This design was run with modified .lib files in place of the original ASAP7 PDK's. Gate delays, capacitances and power were changed (see the excerpt below), so these are not the results of the original ASAP7. The PDK's .lef, .gds and wire RC files are unchanged.

===== src/rtl/uart_tx_fifo_arbiter.sv =====
// ============================================================================
// Module   : uart_tx_fifo_arbiter
// Brief    : Round-robin, packet-locked arbiter sharing one TX FIFO write port.
//            Optional forced lock release on idle owner: define ARB_TIMEOUT_EN.
// Revision : 1.0 - initial release
// ============================================================================
`default_nettype none

module uart_tx_fifo_arbiter #(
  parameter int pNumReq        = 3,
  parameter int pDataWidth     = 8,
  parameter int pTimeoutCycles = 1024
) (
  input  logic                          iClk,
  input  logic                          iRst,
  input  logic [pNumReq-1:0]            iReqValid,
  input  logic [pNumReq*pDataWidth-1:0] iReqData,
  input  logic [pNumReq-1:0]            iReqLast,
  output logic [pNumReq-1:0]            oReqReady,
  output logic                          oFifoWriteEn,
  output logic [pDataWidth-1:0]         oFifoWriteData,
  input  logic                          iFifoFull,
  output logic                          oBusy,
  output logic [$clog2(pNumReq)-1:0]    oGrant,
  output logic                          oTimeout
);

  localparam int GW = $clog2(pNumReq);
  localparam logic [GW-1:0] C_GRANT_RST = GW'(pNumReq - 1);

  typedef enum logic [0:0] {
    ST_IDLE = 1'b0,
    ST_LOCK = 1'b1
  } state_t;

  state_t                  state_q, state_d;
  logic [GW-1:0]           grant_q, grant_d;
  logic [GW-1:0]           winner_w;
  logic                    found_w;
  logic                    xfer_w;
  logic                    expire_w;
  logic [pDataWidth-1:0]   lane_w [pNumReq];

  generate
    for (genvar k = 0; k < pNumReq; k++) begin : g_lane
      assign lane_w[k]    = iReqData[k*pDataWidth +: pDataWidth];
      assign oReqReady[k] = xfer_w && (grant_q == GW'(k));
    end
  endgenerate

  // Scan starts one past the last owner, so the last owner has lowest priority.
  always_comb begin : p_arb
    logic [GW-1:0] cand;
    cand     = '0;
    winner_w = grant_q;
    found_w  = 1'b0;
    for (int i = 1; i <= pNumReq; i++) begin
      cand = GW'((int'(grant_q) + i) % pNumReq);
      if (!found_w && iReqValid[cand]) begin
        found_w  = 1'b1;
        winner_w = cand;
      end
    end
  end

  assign xfer_w = (state_q == ST_LOCK) && iReqValid[grant_q] && !iFifoFull;

`ifdef ARB_TIMEOUT_EN
  localparam int CW = (pTimeoutCycles > 2) ? $clog2(pTimeoutCycles) : 1;
  localparam logic [CW-1:0] C_IDLE_LAST = CW'(pTimeoutCycles - 1);

  logic [CW-1:0] idle_cnt_q, idle_cnt_d;
  logic          timeout_q;

  assign expire_w = (state_q == ST_LOCK) && !xfer_w && (idle_cnt_q == C_IDLE_LAST);

  always_comb begin
    idle_cnt_d = idle_cnt_q;
    if (state_q == ST_LOCK) begin
      idle_cnt_d = (xfer_w || expire_w) ? '0 : idle_cnt_q + 1'b1;
    end
  end

  always_ff @(posedge iClk or posedge iRst) begin
    if (iRst) begin
      idle_cnt_q <= '0;
      timeout_q  <= 1'b0;
    end else begin
      idle_cnt_q <= idle_cnt_d;
      timeout_q  <= expire_w;
    end
  end

  assign oTimeout = timeout_q;
`else
  assign expire_w = 1'b0;
  assign oTimeout = 1'b0;
`endif

  always_comb begin
    state_d = state_q;
    grant_d = grant_q;
    case (state_q)
      ST_IDLE: begin
        if (found_w) begin
          grant_d = winner_w;
          state_d = ST_LOCK;
        end
      end
      ST_LOCK: begin
        // The lock only opens on the owner's last byte (or a forced release).
        if ((xfer_w && iReqLast[grant_q]) || expire_w) begin
          state_d = ST_IDLE;
        end
      end
      default: state_d = ST_IDLE;
    endcase
  end

  always_ff @(posedge iClk or posedge iRst) begin
    if (iRst) begin
      state_q <= ST_IDLE;
      grant_q <= C_GRANT_RST;
    end else begin
      state_q <= state_d;
      grant_q <= grant_d;
    end
  end

  assign oFifoWriteEn   = xfer_w;
  assign oFifoWriteData = xfer_w ? lane_w[grant_q] : '0;
  assign oBusy          = (state_q == ST_LOCK);
  assign oGrant         = grant_q;

endmodule

`default_nettype wire

===== config.mk =====
export PLATFORM = asap7
export DESIGN_NAME = uart_tx_fifo_arbiter
export DESIGN_NICKNAME = d
export VERILOG_FILES = /design/src/rtl/uart_tx_fifo_arbiter.sv
export SDC_FILE = /design/constraint.sdc
export NUM_CORES = 1
export LEC_CHECK = 0
export BUFFER_PORTS_ARGS = -buffer_cell BUFx3_ASAP7_75t_R
export CORE_UTILIZATION = 41
export CORNER = TC
export DETAILED_ROUTE_END_ITERATION = 10
export HOLD_SLACK_MARGIN = 3.0
export PLACE_DENSITY = 0.89
export SLEW_MARGIN = 20
export SYNTH_ARGS = -nofsm -noshare
export SYNTH_HDL_FRONTEND = slang
export SYNTH_SLANG_ARGS = --single-unit
export TC_NLDM_LIB_FILES = /design/modified/asap7sc7p5t_AO_RVT_TT_nldm_211120.lib /design/modified/asap7sc7p5t_INVBUF_RVT_TT_nldm_220122.lib /design/modified/asap7sc7p5t_OA_RVT_TT_nldm_211120.lib /design/modified/asap7sc7p5t_SIMPLE_RVT_TT_nldm_211120.lib /design/modified/asap7sc7p5t_SEQ_RVT_TT_nldm_220123.lib
export TNS_END_PERCENT = 50

===== constraint.sdc =====
# times in ps, capacitances in fF
create_clock -name iClk -period 780 [get_ports iClk]
set_input_delay 156 -clock iClk [delete_from_list [all_inputs] [get_ports iClk]]
set_output_delay 156 -clock iClk [all_outputs]
set_load 2 [all_outputs]

===== asap7_excerpts/config.mk =====
# Some lines of asap7/config.mk
# The design's config.mk overrides what is set with ?=.
export DONT_USE_CELLS          = *x1p*_ASAP7* *xp*_ASAP7*
export DONT_USE_CELLS          += SDF* ICG*
export PLACE_DENSITY ?= 0.60
export MIN_ROUTING_LAYER       ?= M2
export MIN_CLK_ROUTING_LAYER   ?= M4
export MAX_ROUTING_LAYER       ?= M7

===== asap7_excerpts/tech.lef =====
# Some lines of asap7/lef/asap7_tech_1x_201209.lef
LAYER M2
  TYPE ROUTING ;
  DIRECTION HORIZONTAL ;
  WIDTH 0.018 ;
  PITCH 0.045 0.036 ;
END M2
LAYER M3
  TYPE ROUTING ;
  DIRECTION VERTICAL ;
  PITCH 0.036 ;
  WIDTH 0.018 ;
END M3
LAYER M4
  TYPE ROUTING ;
  DIRECTION HORIZONTAL ;
  PITCH 0.048 ;
  WIDTH 0.024 ;
END M4
LAYER M5
  TYPE ROUTING ;
  DIRECTION VERTICAL ;
  PITCH 0.048 ;
  WIDTH 0.024 ;
END M5
LAYER M6
  TYPE ROUTING ;
  DIRECTION HORIZONTAL ;
  PITCH 0.064 ;
  WIDTH 0.032 ;
END M6
LAYER M7
  TYPE ROUTING ;
  DIRECTION VERTICAL ;
  PITCH 0.064 ;
  WIDTH 0.032 ;
  TYPE ROUTING ;
  DIRECTION VERTICAL ;
END M7
# Some lines of asap7/lef/asap7sc7p5t_28_R_1x_220121a.lef
SITE asap7sc7p5t
  CLASS CORE ;
  SIZE 0.054 BY 0.270 ;
END asap7sc7p5t

===== asap7_excerpts/setRC.tcl =====
# Some lines of asap7/setRC.tcl
# Resistance in kohm and capacitance in fF, per um of wire. Final timing uses extracted values instead.
set_layer_rc -layer M2 -resistance 4.62311E-02 -capacitance 1.84542E-01
set_layer_rc -layer M3 -resistance 3.63251E-02 -capacitance 1.53955E-01
set_layer_rc -layer M4 -resistance 2.03083E-02 -capacitance 1.89434E-01
set_layer_rc -layer M5 -resistance 1.93005E-02 -capacitance 1.71593E-01
set_layer_rc -layer M6 -resistance 1.18619E-02 -capacitance 1.76146E-01
set_layer_rc -layer M7 -resistance 1.25311E-02 -capacitance 1.47030E-01
set_wire_rc -signal -resistance 3.23151E-02 -capacitance 1.73323E-01
set_wire_rc -clock -resistance 5.13971E-02 -capacitance 1.44549E-01

===== asap7_excerpts/modified/cells.lib =====
/* Modified .lib (not the original ASAP7 values) */
/* An excerpt, not the whole library; the values are the modified ones that the flow read. It holds,
   for a selection of cell families, the type with the most total area after synthesis of the first
   run. It also covers part of the worst setup path after synthesis of the first run. Delay tables
   are given for some arcs of that path, cut to the rows and columns near its slews and loads. Of an
   arc's conditions, only those that set its delay on the path are kept. The other tables are
   samples, cut to their first index points. All files have the units and conditions of the first.
   Everything else is left out. */
/* /design/modified/asap7sc7p5t_AO_RVT_TT_nldm_211120.lib (modified) */
library (asap7sc7p5t_AO_RVT_TT_nldm_211120) {
  delay_model : table_lookup;
  capacitive_load_unit (1,ff);
  leakage_power_unit : "1pW";
  time_unit : "1ps";
  voltage_unit : "1V";
  nom_voltage : 0.7;
  lu_table_template (delay_template_7x7_x1) {
    variable_1 : input_net_transition;
    variable_2 : total_output_net_capacitance;
  }
  power_lut_template (power_template_7x7_x1) {
    variable_1 : input_transition_time;
    variable_2 : total_output_net_capacitance;
  }
  cell (AO21x1_ASAP7_75t_R) {
    area : 0.08748;
    leakage_power () {
      value : 235.386;
    }
    pin (Y) {
      direction : output;
      function : "(A1 * A2) + (B)";
      internal_power () {
        related_pin : "B";
        when : "(!A1 * !A2)";
        rise_power (power_template_7x7_x1) {
          index_1 ("5, 10, 20");
          index_2 ("0.72, 1.44, 2.88");
          values ( \
            "0.0879326, 0.0914596, 0.0943472", \
            "0.0843134, 0.0876412, 0.0906349", \
            "0.0807673, 0.0835719, 0.0873497" \
          );
        }
      }
    }
    pin (A1) {
      direction : input;
      capacitance : 0.556025;
    }
    pin (A2) {
      direction : input;
      capacitance : 0.57002;
    }
    pin (B) {
      direction : input;
      capacitance : 0.570737;
    }
  }
  cell (AO222x2_ASAP7_75t_R) {
    area : 0.17496;
    pin (Y) {
      direction : output;
      function : "(A1 * A2) + (B1 * B2) + (C1 * C2)";
      timing () {
        related_pin : "A2";
        timing_sense : positive_unate;
        timing_type : combinational;
        when : "(A1 * B1 * !B2 * C1 * !C2)";
        cell_fall (delay_template_7x7_x1) {
          index_1 ("20, 40, 80");
          index_2 ("1.44, 2.88");
          values ( \
            "93.2972, 102.077", \
            "101.393, 110.187", \
            "115.693, 124.709" \
          );
        }
      }
    }
    pin (A1) {
      direction : input;
      capacitance : 0.547959;
    }
    pin (A2) {
      direction : input;
      capacitance : 0.514666;
    }
    pin (B1) {
      direction : input;
      capacitance : 0.544398;
    }
    pin (B2) {
      direction : input;
      capacitance : 0.499046;
    }
    pin (C1) {
      direction : input;
      capacitance : 0.589144;
    }
    pin (C2) {
      direction : input;
      capacitance : 0.545787;
    }
  }
}
/* /design/modified/asap7sc7p5t_INVBUF_RVT_TT_nldm_220122.lib (modified) */
library (asap7sc7p5t_INVBUF_RVT_TT_nldm_211120) {
  lu_table_template (delay_template_7x7_x1) {
    variable_1 : input_net_transition;
    variable_2 : total_output_net_capacitance;
  }
  cell (BUFx2_ASAP7_75t_R) {
    area : 0.0729;
    pin (Y) {
      direction : output;
      function : "A";
      timing () {
        related_pin : "A";
        timing_sense : positive_unate;
        timing_type : combinational;
        cell_fall (delay_template_7x7_x1) {
          index_1 ("10, 20");
          index_2 ("2.88, 5.76");
          values ( \
            "39.2497, 48.1449", \
            "45.3243, 54.1062" \
          );
        }
      }
    }
    pin (A) {
      direction : input;
      capacitance : 0.470166;
    }
  }
  cell (BUFx6f_ASAP7_75t_R) {
    area : 0.1458;
    leakage_power () {
      value : 708.041;
    }
    pin (Y) {
      direction : output;
      function : "A";
    }
    pin (A) {
      direction : input;
      capacitance : 1.05853;
    }
  }
  cell (INVx1_ASAP7_75t_R) {
    area : 0.04374;
    leakage_power () {
      value : 87.4815;
    }
    pin (Y) {
      direction : output;
      function : "!A";
      timing () {
        related_pin : "A";
        timing_sense : negative_unate;
        timing_type : combinational;
        cell_rise (delay_template_7x7_x1) {
          index_1 ("5, 10");
          index_2 ("0.72, 1.44");
          values ( \
            "8.08137, 11.5143", \
            "10.1783, 13.5906" \
          );
        }
      }
    }
    pin (A) {
      direction : input;
      capacitance : 0.582732;
    }
  }
}
/* /design/modified/asap7sc7p5t_OA_RVT_TT_nldm_211120.lib (modified) */
library (asap7sc7p5t_OA_RVT_TT_nldm_211120) {
  lu_table_template (delay_template_7x7_x1) {
    variable_1 : input_net_transition;
    variable_2 : total_output_net_capacitance;
  }
  cell (OA211x2_ASAP7_75t_R) {
    area : 0.11664;
    leakage_power () {
      value : 191.72;
    }
    pin (Y) {
      direction : output;
      function : "(A1 * B * C) + (A2 * B * C)";
      timing () {
        related_pin : "A1";
        timing_sense : positive_unate;
        timing_type : combinational;
        cell_rise (delay_template_7x7_x1) {
          index_1 ("5, 10, 20");
          index_2 ("1.44, 2.88");
          values ( \
            "51.8379, 60.0877", \
            "54.6144, 62.8744", \
            "60.7131, 68.9434" \
          );
        }
      }
    }
    pin (A1) {
      direction : input;
      capacitance : 0.449045;
    }
    pin (A2) {
      direction : input;
      capacitance : 0.475555;
    }
    pin (B) {
      direction : input;
      capacitance : 0.362307;
    }
    pin (C) {
      direction : input;
      capacitance : 0.372098;
    }
  }
}
/* /design/modified/asap7sc7p5t_SIMPLE_RVT_TT_nldm_211120.lib (modified) */
library (asap7sc7p5t_SIMPLE_RVT_TT_nldm_211120) {
  lu_table_template (delay_template_7x7_x1) {
    variable_1 : input_net_transition;
    variable_2 : total_output_net_capacitance;
  }
  power_lut_template (power_template_7x7_x1) {
    variable_1 : input_transition_time;
    variable_2 : total_output_net_capacitance;
  }
  cell (AND2x2_ASAP7_75t_R) {
    area : 0.08748;
    leakage_power () {
      value : 193.224;
    }
    pin (Y) {
      direction : output;
      function : "(A * B)";
      internal_power () {
        related_pin : "B";
        rise_power (power_template_7x7_x1) {
          index_1 ("5, 10, 20");
          index_2 ("1.44, 2.88");
          values ( \
            "0.199611, 0.208647", \
            "0.195755, 0.204693", \
            "0.18881, 0.193997" \
          );
        }
      }
    }
    pin (A) {
      direction : input;
      capacitance : 0.405994;
    }
    pin (B) {
      direction : input;
      capacitance : 0.44211;
    }
  }
  cell (AND4x1_ASAP7_75t_R) {
    area : 0.10206;
    pin (Y) {
      direction : output;
      function : "(A * B * C * D)";
      timing () {
        related_pin : "D";
        timing_sense : positive_unate;
        timing_type : combinational;
        cell_fall (delay_template_7x7_x1) {
          index_1 ("20, 40");
          index_2 ("0.72, 1.44, 2.88");
          values ( \
            "33.8419, 38.1347, 45.9982", \
            "43.2165, 47.6782, 55.6244" \
          );
        }
      }
    }
    pin (A) {
      direction : input;
      capacitance : 0.499481;
    }
    pin (B) {
      direction : input;
      capacitance : 0.464118;
    }
    pin (C) {
      direction : input;
      capacitance : 0.461415;
    }
    pin (D) {
      direction : input;
      capacitance : 0.476934;
    }
  }
  cell (MAJx2_ASAP7_75t_R) {
    area : 0.13122;
    leakage_power () {
      value : 308.726;
    }
    pin (Y) {
      direction : output;
      function : "(A * B) + (A * C) + (B * C)";
      timing () {
        related_pin : "A";
        timing_sense : positive_unate;
        timing_type : combinational;
        cell_rise (delay_template_7x7_x1) {
          index_1 ("5, 10, 20");
          index_2 ("1.44, 2.88, 5.76");
          values ( \
            "33.582, 39.541, 49.659", \
            "35.868, 41.8152, 51.9326", \
            "40.8807, 46.8046, 56.9209" \
          );
        }
      }
    }
    pin (A) {
      direction : input;
      capacitance : 0.615547;
    }
    pin (B) {
      direction : input;
      capacitance : 1.16154;
    }
    pin (C) {
      direction : input;
      capacitance : 0.98778;
    }
  }
  cell (NAND2x1_ASAP7_75t_R) {
    area : 0.08748;
    leakage_power () {
      value : 163.312;
    }
    pin (Y) {
      direction : output;
      function : "(!A) + (!B)";
      timing () {
        related_pin : "A";
        timing_sense : negative_unate;
        timing_type : combinational;
        cell_rise (delay_template_7x7_x1) {
          index_1 ("5, 10");
          index_2 ("0.72, 1.44");
          values ( \
            "20.9617, 26.9494", \
            "24.4268, 30.6111" \
          );
        }
      }
    }
    pin (A) {
      direction : input;
      capacitance : 1.19812;
    }
    pin (B) {
      direction : input;
      capacitance : 1.1983;
    }
  }
  cell (NOR2x2_ASAP7_75t_R) {
    area : 0.1458;
    leakage_power () {
      value : 293.786;
    }
    pin (Y) {
      direction : output;
      function : "(!A * !B)";
      timing () {
        related_pin : "B";
        timing_sense : negative_unate;
        timing_type : combinational;
        cell_fall (delay_template_7x7_x1) {
          index_1 ("5, 10");
          index_2 ("1.44, 2.88, 5.76");
          values ( \
            "9.39736, 12.4207, 18.3851", \
            "11.3758, 14.4207, 20.4605" \
          );
        }
      }
    }
    pin (A) {
      direction : input;
      capacitance : 1.98871;
    }
    pin (B) {
      direction : input;
      capacitance : 2.11235;
    }
  }
  cell (OR3x1_ASAP7_75t_R) {
    area : 0.08748;
    leakage_power () {
      value : 197.573;
    }
    pin (Y) {
      direction : output;
      function : "(A) + (B) + (C)";
      timing () {
        related_pin : "A";
        timing_sense : positive_unate;
        timing_type : combinational;
        cell_rise (delay_template_7x7_x1) {
          index_1 ("5, 10");
          index_2 ("0.72, 1.44, 2.88");
          values ( \
            "16.7639, 20.6199, 27.9477", \
            "18.8753, 22.724, 30.0633" \
          );
        }
      }
    }
    pin (A) {
      direction : input;
      capacitance : 0.733471;
    }
    pin (B) {
      direction : input;
      capacitance : 0.685797;
    }
    pin (C) {
      direction : input;
      capacitance : 0.686152;
    }
  }
  cell (TIEHIx1_ASAP7_75t_R) {
    area : 0.04374;
    leakage_power () {
      value : 1.88519;
    }
    pin (H) {
      direction : output;
      function : "1";
    }
  }
}
/* /design/modified/asap7sc7p5t_SEQ_RVT_TT_nldm_220123.lib (modified) */
library (asap7sc7p5t_SEQ_RVT_TT_nldm_220123) {
  lu_table_template (delay_template_7x7) {
    variable_1 : input_net_transition;
    variable_2 : total_output_net_capacitance;
  }
  power_lut_template (passive_power_template_7x1) {
    variable_1 : input_transition_time;
  }
  cell (DFFASRHQNx1_ASAP7_75t_R) {
    area : 0.37908;
    leakage_power () {
      value : 389.549;
    }
    pin (QN) {
      direction : output;
      function : "IQN";
      timing () {
        related_pin : "CLK";
        timing_sense : non_unate;
        timing_type : rising_edge;
        cell_rise (delay_template_7x7) {
          index_1 ("5, 10");
          index_2 ("0.72, 1.44, 2.88");
          values ( \
            "79.4933, 87.5325, 100.752", \
            "82.1666, 90.2032, 103.432" \
          );
        }
      }
    }
    pin (CLK) {
      direction : input;
      capacitance : 0.402722;
      internal_power () {
        when : "(!D * !RESETN * !SETN * !QN)";
        rise_power (passive_power_template_7x1) {
          index_1 ("5, 10, 20");
          values ( \
            "0.173559, 0.17167, 0.168498" \
          );
        }
      }
    }
    pin (D) {
      direction : input;
      capacitance : 0.488661;
    }
    pin (RESETN) {
      direction : input;
      capacitance : 0.643617;
    }
    pin (SETN) {
      direction : input;
      capacitance : 0.939122;
    }
    ff (IQN,IQNN) {
      clear : "!SETN";
      clocked_on : "CLK";
      next_state : "!D";
      preset : "!RESETN";
    }
  }
}

# results with the modified .lib
# The excerpt's cells in the synthesized netlist of the first run
[synth_cell_usage]
columns = ["cell_type", "count", "total_area_um2"]
rows = [
  ["DFFASRHQNx1", 3, 1.137],
  ["AO21x1", 8, 0.700],
  ["AO222x2", 4, 0.700],
  ["AND2x2", 7, 0.612],
  ["INVx1", 7, 0.306],
  ["BUFx6f", 2, 0.292],
  ["BUFx2", 3, 0.219],
  ["AND4x1", 2, 0.204],
  ["NOR2x2", 1, 0.146],
  ["MAJx2", 1, 0.131],
  ["OA211x2", 1, 0.117],
  ["NAND2x1", 1, 0.087],
  ["OR3x1", 1, 0.087],
  ["TIEHIx1", 1, 0.044],
  ["other types (11)", 20, 2.129],
  ["total", 62, 6.911],
]

# Cell delays on the worst setup path before layout of the first run
# Ideal clock, no wire load.
[synth_launch]
path_kind = "in2out"
input_arrival_ps = 156.0
[synth_path_arcs]
columns = ["cell_type", "pins", "edges", "in_slew_ps", "fanout", "load_cap_fF", "arc_delay_ps", "out_arrival_ps"]
rows = [
  ["NOR2x2", "B to Y", "rise to fall", 0.0, 8, 3.76, 12.2, 168.2],
  ["AND4x1", "D to Y", "fall to fall", 25.9, 1, 0.47, 35.1, 203.3],
  ["BUFx2", "A to Y", "fall to fall", 12.9, 5, 4.08, 44.7, 248.1],
  ["AO222x2", "A2 to Y", "fall to fall", 30.8, 1, 2.00, 101.1, 349.2],
]
[synth_path_end]
t_arrival_ps = 349.2
required_time_ps = 624.0
path_slack_ps = 274.8

# results with the modified .lib
==> results of run 1 <==
sequential cells by signal, indices dropped and copies added, names as in the netlist:
signal  flops
oBusy       1
oGrant      2
logic make-up after synthesis:
group,after synthesis
AO/OA/AOI/OAI,22
AND/OR/NAND/NOR,20
buffers and inverters,14
flip-flops,3
other,2
adder cells (fa/ha/maj),1
placed cells by master (no fill, tap or decap):
cell type    Yosys  final
DFFASRHQNx1      3      3
OR3x1            1      1
BUFx2            3      4
AO22x1           4      4
NOR2x2           1      1
TIELOx1          1      1
AND4x1           2      2
AND5x1           1      1
OA21x2           1      1
AND3x1           6      6
OAI21x1          1      1
AO222x2          4      4
TIEHIx1          1      3
OA211x2          1      1
NAND2x1          1      1
NOR2x1           1      1
AO21x1           8      8
AOI211x1         1      1
INVx1            7      7
AND2x2           7      7
AO22x2           1      1
AO32x1           1      1
MAJx2            1      1
BUFx3            2     47
routing by layer:
metal | vias to the layer above | global-route usage, % | part of all wire, %
M6 | 0 | 0 | 0
M7 | - | 0 | 0
M3 | 62 | 13.4 | 43
M2 | 385 | 15.0 | 32
M1 | 315 | - | -
M4 | 23 | 3.54 | 17
M5 | 0 | 3.03 | 7.3
where the power goes:
group	switching [uW]	leakage, uW	internal (uW)
logic	16.8	0.0165	25.1
clock network	2.07	0.000472	5.90
registers	5.61	0.000718	4.82
cell type report:
class	count	share of cell area, %
tie cells	4	1.52
repair buffers	47	35.7
inverters	7	2.65
clock buffers	4	2.53
well taps	28	7.08
flip-flops and latches	3	9.86
multi-input cells	43	40.7
through the flow:
step,std cells,worst slack (ps),instance area [sq um]
after floorplan,64,275,7.00
after global placement,132,205,11.2
after detailed placement,132,203,11.2
after CTS,136,138,11.5
after global routing,136,119,11.5
final,136,137,11.5
critical path: stages, from the launching register on:
cell	delay (ps)
DFFASRHQNx1	142
INVx1	73
AO21x1	62
AO21x1	61
AND3x1	51
BUFx3	37
worst min-delay path by stage:
stage               startpoint   endpoint  slack [ps]  cells after the start
floorplan                 iRst      oBusy         129                      1
global placement          iRst      oBusy         156                      2
detailed placement        iRst      oBusy         157                      2
CTS                       iRst  oGrant[0]          90                      2
global route              iRst  oGrant[0]          88                      2
finish                    iRst  oGrant[0]          90                      2
==> results summary, run 1 <==
The worst path uses 82.5% of the clock period. The floorplan die width is 6.11 um. Tracing the worst setup path back leads to its startpoint at oGrant[1]. The via count of the first global-routing pass is 775. Of the total synthesized cell area, the portion taken by XOR and XNOR cells is 0%. The area share of the leading cell type in the synthesized netlist came out at 16.5%. The adder-cell share of the synthesized area came out at 1.90%. Global routing finished with a remaining overflow of 0. In the routed design, unresolved DRC markers number 0. The fraction of the yosys area taken by sequential cells came out at 16.5%. The first TritonRoute pass finished after 3 iterations. The first global-routing pass estimated 336 um of wire. The post-cts hold buffer count is 0. The worst slack on hold paths is 90.1 ps. The area of the multi-input gates is 4.69 sq um. The final route contains 785 vias.

Summing the areas of all compound-gate instances in the mapped netlist gives 39.0% of the synthesized area. The maximum number of pins on one net before global-route repair is 13. After synthesis, the largest family of logic cells by area is compound AO/OA/AOI/OAI gates.

The register cell area after layout is 1.14 sq um. Data arrives at the worst endpoint at 487 ps. Setup total negative slack on the finished layout was measured at 0 ps. The worst pin sits at a relative slew slack of 59.4%.

In this run the critical register-to-register path is launched from oGrant[1]. The worst register-to-register path ends at oBusy. By count the netlist is led by AO21x1, AND2x2, INVx1. The total power is 60.4 uW. The count of pins over their slew limit is 0. The count of endpoints failing setup in the final report came out at 0.

The violation count after the first detailed-route iteration is 15. The clock latency of the later-clocked register in the worst-skew pair is 59 ps. The post-CTS setup-driven buffer insertion count is 0. AO21x1 is the most common cell in the netlist. The total number of clock tree sinks came out at 3.

The detailed placer's ending HPWL is 177 um. The filler cell count in the final layout is 89. The antenna diode count came out at 0.

After detailed routing, the average wire length per cell comes to 1.51 um. The average cell area after synthesis is 0.111 sq um. The layout overhead on the synthesized area is 66.9%.

The count of buffers added on input and output ports is 47. Setup repair after global routing left no endpoint under its margin. In the synthesized netlist the async set-or-reset flop fraction comes to 100%.

Across the VDD grid, the largest voltage drop is 1.00 mV. The floorplan step defined a die boundary enclosing 37.3 sq um. The run finished with clean final reports. The post-CTS resize count is 0.

49 I/O pins were placed. The critical path in this run is classified as flip-flop to output port. The routability congestion estimate came out at 0.498. Across all register-to-register paths, the minimum setup slack is 357 ps.

At the pin with the least slew margin, the transition time is 130 ps. The number of buffers on the longest clock path is 2. The wire length on M4 is 34 um. The largest area contributor in the netlist is DFFASRHQNx1. The number of clock buffers inserted by TritonCTS is 3. The hold violation total from the final report was 0. The category of the worst setup path capture point is an output port. The data required time at the worst endpoint is 624 ps. The floorplan has 14 rows. Dividing total power by cell area gives a power density of 5230 nW/um^2. Once layout is complete, the utilization of the core stands at 75.3%. The timing-limited maximum frequency is 1.55 GHz. The initial core utilization is 45.1%. The detailed-route wire length is 205 um. Synthesis inferred 3 register bits. The maximum clock skew at final layout came out at 2.35 ps. The all-layer global routing usage came out at 7.14%. After synthesis, the cell types taking the most area are DFFASRHQNx1, AO21x1, AO222x2. The total number of nets in the final design is 142. The overall die height is 6.11 um.

The count of warnings emitted by yosys came out at 1. The synthesized netlist occupies a cell area of 6.91 sq um. The number of cells on the worst reg-to-reg path is 4. After Yosys synthesis, and, or, nand and nor cells account for 27.0% of the synthesized area.

The number of routed nets with antenna violations came out at 0. In the routed layout, each cell is associated on average with a via count of 5.77. The number of distinct library cell variants in the gate-level netlist after synthesis is 25. The clock tree from TritonCTS is done. The end point of the critical path is oFifoWriteData[0]. After clock tree synthesis, the clock-pin slew on the worst setup and hold paths is 16 ps. Of all nets on the critical path, the largest fanout is 12. The type of the worst min-delay path is input pin to asynchronous set/reset pin. In this run the number of H-tree levels came out at 1. For this run, the leading register cell type out of synthesis is DFFASRHQNx1. The ratio of cells with drive above 1 in the final layout came out at 62.0%. In this run the static leakage power is 0.0177 uW. The instance count of the mapped netlist came out at 62. The number of max-capacitance violations reported came out at 0. The cell sitting at the root of the clock tree is a BUFx2. The sum of routed wire segments on M2 is 66 um.

In this run the standard cell core region covers 15.3 sq um. STA classifies the critical path startpoint as a flip-flop. The clock period could shrink to 643 ps. The wire length on M3 is 88 um.
(Power assumes the default switching activity.)
==> run 2, diff against run 1 <==
ABC_AREA = 1   (was unset)
CORE_UTILIZATION = 48   (was 41)
PLACE_DENSITY = 0.87   (was 0.89)
clock period = 675 ps   (was 780 ps; I/O delays follow)
# results with the modified .lib
==> run 2 against run 1 <==
- clock skew about the same
- utilization decreased by 2.0 points
- combinational power increased to 3.2 times the previous value
- sequential power decreased by 17%
- worst hold slack got worse by 21 ps
- non-clock buffer count increased by 6
- area after synthesis increased by 84%
- largest cell class unchanged
- largest power group unchanged
==> results summary, run 2 <==
At the end of routability-driven placement, the weighted congestion stood at 0.496. The number of clock buffers inserted by TritonCTS is 3. The largest single stage delay on the critical path is 130 ps. The final layout contains 197 nets.

The hold violation total from the final report came out at 0. For this run, the leading register cell type out of synthesis is DFFASRHQNx1. The post-CTS setup-driven buffer insertion count is 0. Yosys attributes the largest share of cell area to NOR2x1, NOR2x2, NOR3x1. Setup repair after global routing left no endpoint under its margin. The fraction of the yosys area taken by sequential cells is 8.92%. The most critical setup path has its startpoint at oGrant[0]. In this run the tightest slew margin relative to its limit is 69.0%. In the post-synthesis netlist, the cell with the most instances is NOR2x1. The flip-flop and latch count after synthesis is 3. The cell sitting at the root of the clock tree is a BUFx2. The number of placement rows came out at 18. The analysis attributes to cell leakage a power of 0.0269 uW. After clock tree synthesis, the clock-pin slew on the worst setup and hold paths is 15 ps. The worst slack on hold paths came out at 68.9 ps. After layout, the worst path uses 96.0% of the clock period.

The post-cts hold buffer count came out at 0. The type of element launching the critical path is a flip-flop. At the worst endpoint, the arrival time is 513 ps. The clock latency of the later-clocked register in the worst-skew pair came out at 59 ps. The total number of clock tree sinks is 3.

Across the VDD grid, the largest voltage drop is 2.76 mV. The library cell contributing the largest single delay on the critical path is DFFASRHQNx1. The maximum number of pins on one net before global-route repair came out at 14. The count of warnings emitted by yosys is 1.

The number of buffers on the longest clock path is 2. The area share of the leading cell type in the synthesized netlist came out at 16.5%. The area of the core is 24.7 sq um. The logic depth of the worst setup path including buffers is 10.

The post-route netlist has 57.1% of its cells at a drive strength greater than 1. The maximum fanout along the worst path came out at 13. The number of port buffers came out at 47. The worst register-to-register path begins at oGrant[0].

The timing-limited maximum frequency is 1.54 GHz. The number of distinct library cell variants in the gate-level netlist after synthesis came out at 27. The flow ran to the end, and the final reports show no timing, DRC or antenna violations. The areal power density over the cells came out at 8480 nW/um^2. The cell that appears most often on the critical path is NOR2x2. The data required time at the worst endpoint is 540 ps. In this run the number of H-tree levels came out at 1. Setup violations remaining at the end of the flow were counted as 0. The sum of negative setup slack came out at 0 ps. The setup path with the least slack is of type flip-flop to output port. The largest area contributor in the netlist is NOR2x1. The detailed-route wire length came out at 297 um. In this run the remaining antenna-violating nets after routing total 0. The number of cells traversed by the worst register-to-register path came out at 13.

The number of max-capacitance violations reported came out at 0. The register-to-register setup slack came out at 163 ps. The number of detailed-routing iterations run before antenna repair is 2. The worst slack at placement came out at 69.6 ps. In this run the worst hold path is classified as input pin to asynchronous set/reset pin. Detailed placement ended at an HPWL of 251 um. The floorplan die area came out at 51.2 sq um. The instance count of the mapped netlist is 109. The count of pins over their slew limit came out at 0. The antenna diode count came out at 0. The post-CTS resize count came out at 0. The kind of cell adding the most delay to the critical path is simple AND/OR/NAND/NOR gates. TritonCTS built the clock tree.

The register with the most flip-flops in the layout has 2 of them. The violation count after the first detailed-route iteration came out at 4. In this run the critical register-to-register path is captured at oGrant[1]. The count of placed standard cells including taps came out at 191. Leaving out fill and tap cells, the most frequent cell in the layout is BUFx3.

The all-layer global routing usage came out at 7.25%. The layout overhead on the synthesized area is 42.0%. The initial core utilization is 51.7%. The smallest setup slack after layout came out at 26.9 ps.

The signal on the critical path passes through INVx5 -> NOR2x2 -> INVx4 -> NOR2x2 -> NOR3x2 -> NOR2x2 -> INVx3 -> NOR2x1 -> AO21x2 -> BUFx3. Following the worst setup path forward leads to its endpoint at oFifoWriteData[4]. The area of the mapped netlist is 12.7 sq um.

The sum of overflow across all layers after global routing came out at 0. The mean routed wirelength per cell came out at 1.49 um. The maximum clock skew at final layout is 2.32 ps. The transition time at the pin with the least slew margin is 99.2 ps.

The via count of the first global-routing pass came to 1114. The commonest cells after synthesis are NOR2x1, AND3x1, INVx1. For this run, design rule violations remaining after detail routing come to 0. Leaving out fill and tap cells, the most frequent cells in the layout are BUFx3, NOR2x1, INVx1, AND3x1, NOR2x2. The first global-routing pass estimated 483 um of wire.

The category of the worst setup path capture point is an output port. The fraction of registers with async set or reset after synthesis came out at 100%. The minimum clock period after layout came out at 648 ps.

The floorplan die width is 7.15 um. The average cell area after synthesis came out at 0.117 sq um. The routed layout has 1078 vias. The worst path buffer plus inverter count is 4. The number of top-level pins came out at 49.

The number of standard cells in the final layout excluding fillers came out at 199. Dividing the detail-routed via count by the number of cells gives 5.42. The overall die height is 7.15 um.
-- run 2: changes by cell type after synthesis, moves of 5 or more --
| cell | change |
|---|---|
| NOR2x1 | +23 |
| AO21x1 | -8 |
| NOR2x2 | +8 |
| NOR3x1 | +8 |
| AND3x1 | +5 |
-- run 2: worst min path at each step --
| stage | start | to | slack [ps] | depth (start not counted) |
|---|---|---|---|---|
| 3_5_place_dp | iRst | oBusy | 136 | 2 |
| 6_report | iRst | oGrant[0] | 69 | 2 |
| 4_1_cts | iRst | oGrant[0] | 70 | 2 |
| 5_1_grt | iRst | oBusy | 67 | 2 |
| 2_1_floorplan | iRst | oBusy | 108 | 1 |
| 3_3_place_gp | iRst | oBusy | 135 | 2 |
-- run 2: where the power goes --
part	internal, uW	switching [uW]	total, uW
registers	5.82	2.83	8.65
logic	55.6	80.0	136
clock network	6.81	2.31	9.12
-- run 2: cell type report --
class	count	area [sq um]
tie	4	0.175
timing repair buffer	53	4.69
fill	141	6.58
inverter	19	1.11
multi-input combinational	80	9.64
sequential	3	1.14
clock buffer	4	0.292
tap	36	1.05
-- run 2: worst register-to-register path, stage delays in order (launching register included) --
cell,delay [ps]
DFFASRHQNx1,130
BUFx3,63
BUFx3,44
NOR2x2,31
INVx3,22
NOR2x1,21
NOR3x1,29
INVx3,30
NOR2x2,22
NOR2x1,20
NOR2x1,18
NOR2x1,19
NOR2x1,20
NOR2x1,14
-- run 2: per-stage QoR --
step / cell area, sq um / utilization [%] / power, uW
floorplan: 12.8 / - / 123
global placement: 17.4 / 70.5 / 136
detailed placement: 17.4 / 70.5 / 137
CTS: 17.7 / 71.7 / 147
global route: 18.1 / 73.3 / 159
finish: 18.1 / 73.3 / 153
-- run 2: cell families (layout without fill, tap and decap cells) --
family	after synthesis	count (layout)	share of synthesized area, %
buffers and inverters	24	76	14.8
AND/OR/NAND/NOR	65	65	61.4
flip-flops	3	3	8.92
XOR/XNOR	1	1	1.26
AO/OA/AOI/OAI	14	14	12.9
other	2	4	0.686
-- run 2: metal layers --
metal	routed length (um)	global-route usage (%)	vias to the layer above
M6	0	0	0
M2	110	15.5	545
M3	140	15.0	61
M4	29	1.82	19
M1	-	-	453
M7	0	0	-
M5	17	2.79	0
==> run 3, diff against run 2 <==
BUFFER_PORTS_ARGS = unset   (was -buffer_cell BUFx3_ASAP7_75t_R)
CORE_UTILIZATION = 62   (was 48)
DONT_BUFFER_PORTS = 1   (was unset)
PLACE_DENSITY = 0.85   (was 0.87)
SKIP_CTS_REPAIR_TIMING = 1   (was unset)
# results with the modified .lib
==> run 3 against run 2 <==
- first-iteration DRC count grew 130%
- combinational power shrank 11%
- count of clock-buffer cells in the layout stayed put
- setup slack gained 16 ps
- routed wire length shrank 16%
- non-clock buffer count decreased by 47
- power fell by 9.6%
- worst hold slack got worse by 30 ps
- critical path type unchanged
- critical endpoint unchanged
- largest power group unchanged
==> results summary, run 3 (synthesis results as in run 2) <==
Data on the critical path arrives at its endpoint at 497 ps. The number of buffers on the longest clock path is 2. In this run the worst path has a maximum fanout of 13. The number of flip-flops under the largest register name came out at 2.

The top cell types in the final layout, fill and taps aside, are NOR2x1, INVx1, AND3x1. In this run, the number of DRC markers left after iteration 0 of detailed routing was 9. On the final layout, the worst clock skew is 2.29 ps.

Summed over all nets, wire length on M4 after detailed routing comes to 34 um. The post-route netlist has 39.7% of its cells at a drive strength greater than 1. The count of placed standard cells including taps came out at 140. The routed layout has 922 vias. The root buffer cell chosen for the clock tree is BUFx2. Setup violations remaining at the end of the flow were counted as 0. The critical path in this run is classified as flip-flop to output port. The count of pins over their slew limit came out at 0. The via count of the first global-routing pass is 951. The floorplan die width came out at 6.53 um.

In this run, CTS created clock tree buffers numbering 3. Setup repair after global routing left no endpoint under its margin. Summed over all failing endpoints, the final setup total negative slack is 0 ps.

The worst slack at placement is 86.3 ps. From synthesis to final layout, the design area changed by 8.81%. The sum of routed wire segments on M2 came out at 78 um. The worst slack on hold paths came out at 39.2 ps. In this run the worst hold path is classified as input pin to asynchronous set/reset pin. The first-pass GRT wire length came out at 399 um. The final routed DRC violation total came out at 0. The number of top-level pins is 49. The number of detailed-routing iterations run before antenna repair came out at 2. The post-route cell area is 13.9 sq um. Using the TritonRoute via totals, the vias-per-cell ratio works out to 6.23. The area of the core came out at 19.4 sq um. The post-place instance area came out at 13.2 sq um. Derived from the worst setup path, the maximum achievable clock frequency is 1.58 GHz. The clock tree from TritonCTS is done. The clock transition time at the flip-flop clock pins of the worst setup and hold paths is 16 ps. Across the run, the number of max-cap violations was 0. The wire length on M3 came out at 110 um. Clock latency on the worst-skew pair, taken at its later pin, is 62 ps.

The number of standard cells in the final layout excluding fillers came out at 148. The number of port buffers came out at 0. Summed over all layers, the global routing overflow is 0. The data required time at the worst endpoint is 540 ps. The routability congestion estimate came out at 0.491. The minimum clock period after layout is 632 ps. VDD sags by at most 3.26 mV.

The number of placement rows is 16. The commonest non-fill, non-tap cell in the layout is NOR2x1. The total number of nets in the final design is 150. The all-layer global routing usage came out at 7.59%. The total number of clock tree sinks came out at 3.

The areal power density over the cells came out at 9990 nW/um^2. The floorplan die area is 42.7 sq um. The smallest setup slack after layout is 43.1 ps.

The detailed-route wire length is 250 um. The number of routed nets with antenna violations came out at 0. Detailed placement ended at an HPWL of 217 um.

The analysis attributes to cell leakage a power of 0.0168 uW. The maximum number of pins on one net before global-route repair is 14. The worst setup path is launched from a flip-flop.

The mean routed wirelength per cell came out at 1.69 um. In this run the number of H-tree levels came out at 1. The initial core utilization is 65.8%. The repair_antennas step left the layout with diodes totalling 0. The worst path uses 93.6% of the clock period. The hold violation total from the final report is 0. STA classifies the critical path endpoint as an output port.

The filler cell count in the final layout is 112. The headroom to the max-slew limit came out at 72.0%. For the pin with the worst max-slew slack, the measured transition is 89.5 ps.

The overall die height is 6.53 um. The run finished with clean final reports.
[run 3: cell types whose count changed in the layout (fill, tap and decap cells not counted)]
cell,delta
BUFx3,-47
[run 3: path summary, 6_finish.rpt]
kind | startpoint | to | slack, ps | cells past startpoint
hold reg to reg | oBusy | oBusy | 149 | 3
setup / recovery | oGrant[0] | oFifoWriteData[4] | 43 | 9
setup reg to reg | oGrant[0] | oGrant[1] | 166 | 13
hold / removal | iRst | oGrant[0] | 39 | 1
min in group iClk | iReqValid[1] | oGrant[1] | 131 | 6
max in group asynchronous | iRst | oGrant[1] | 595 | 1
[run 3: worst max-delay path, stage by stage, from the launching register on]
cell,delay [ps]
DFFASRHQNx1,124
INVx5,37
NOR2x2,37
INVx4,28
NOR2x2,22
NOR3x2,21
NOR2x2,37
INVx3,32
NOR2x2,25
AO21x2,66
[run 3: where the power goes]
group	internal, uW	switching [uW]
logic	43.9	76.7
clock network	6.82	2.73
registers	5.81	2.60
total	56.5	82.1
[run 3: cell type report]
class,instances,area [sq um],share of cell area [%]
multi-input cells,80,9.64,69.5
tie cells,4,0.175,1.26
inverters,19,1.11,7.99
flip-flops and latches,3,1.14,8.20
clock buffers,4,0.292,2.10
repair buffers,6,0.583,4.21
well taps,32,0.933,6.73
[run 3: stage by stage]
step,utilization (%),total power [uW]
3_5_place_dp,68.0,123
2_1_floorplan,-,123
5_1_grt,71.6,145
6_report,71.6,139
4_1_cts,69.5,133
3_3_place_gp,68.0,121
[run 3: per-layer routing]
layer,share of wire (%),global-route usage (%)
M7,0,0
M6,0,0
M5,11,5.33
M4,14,4.10
M3,44,13.8
M2,31,14.4
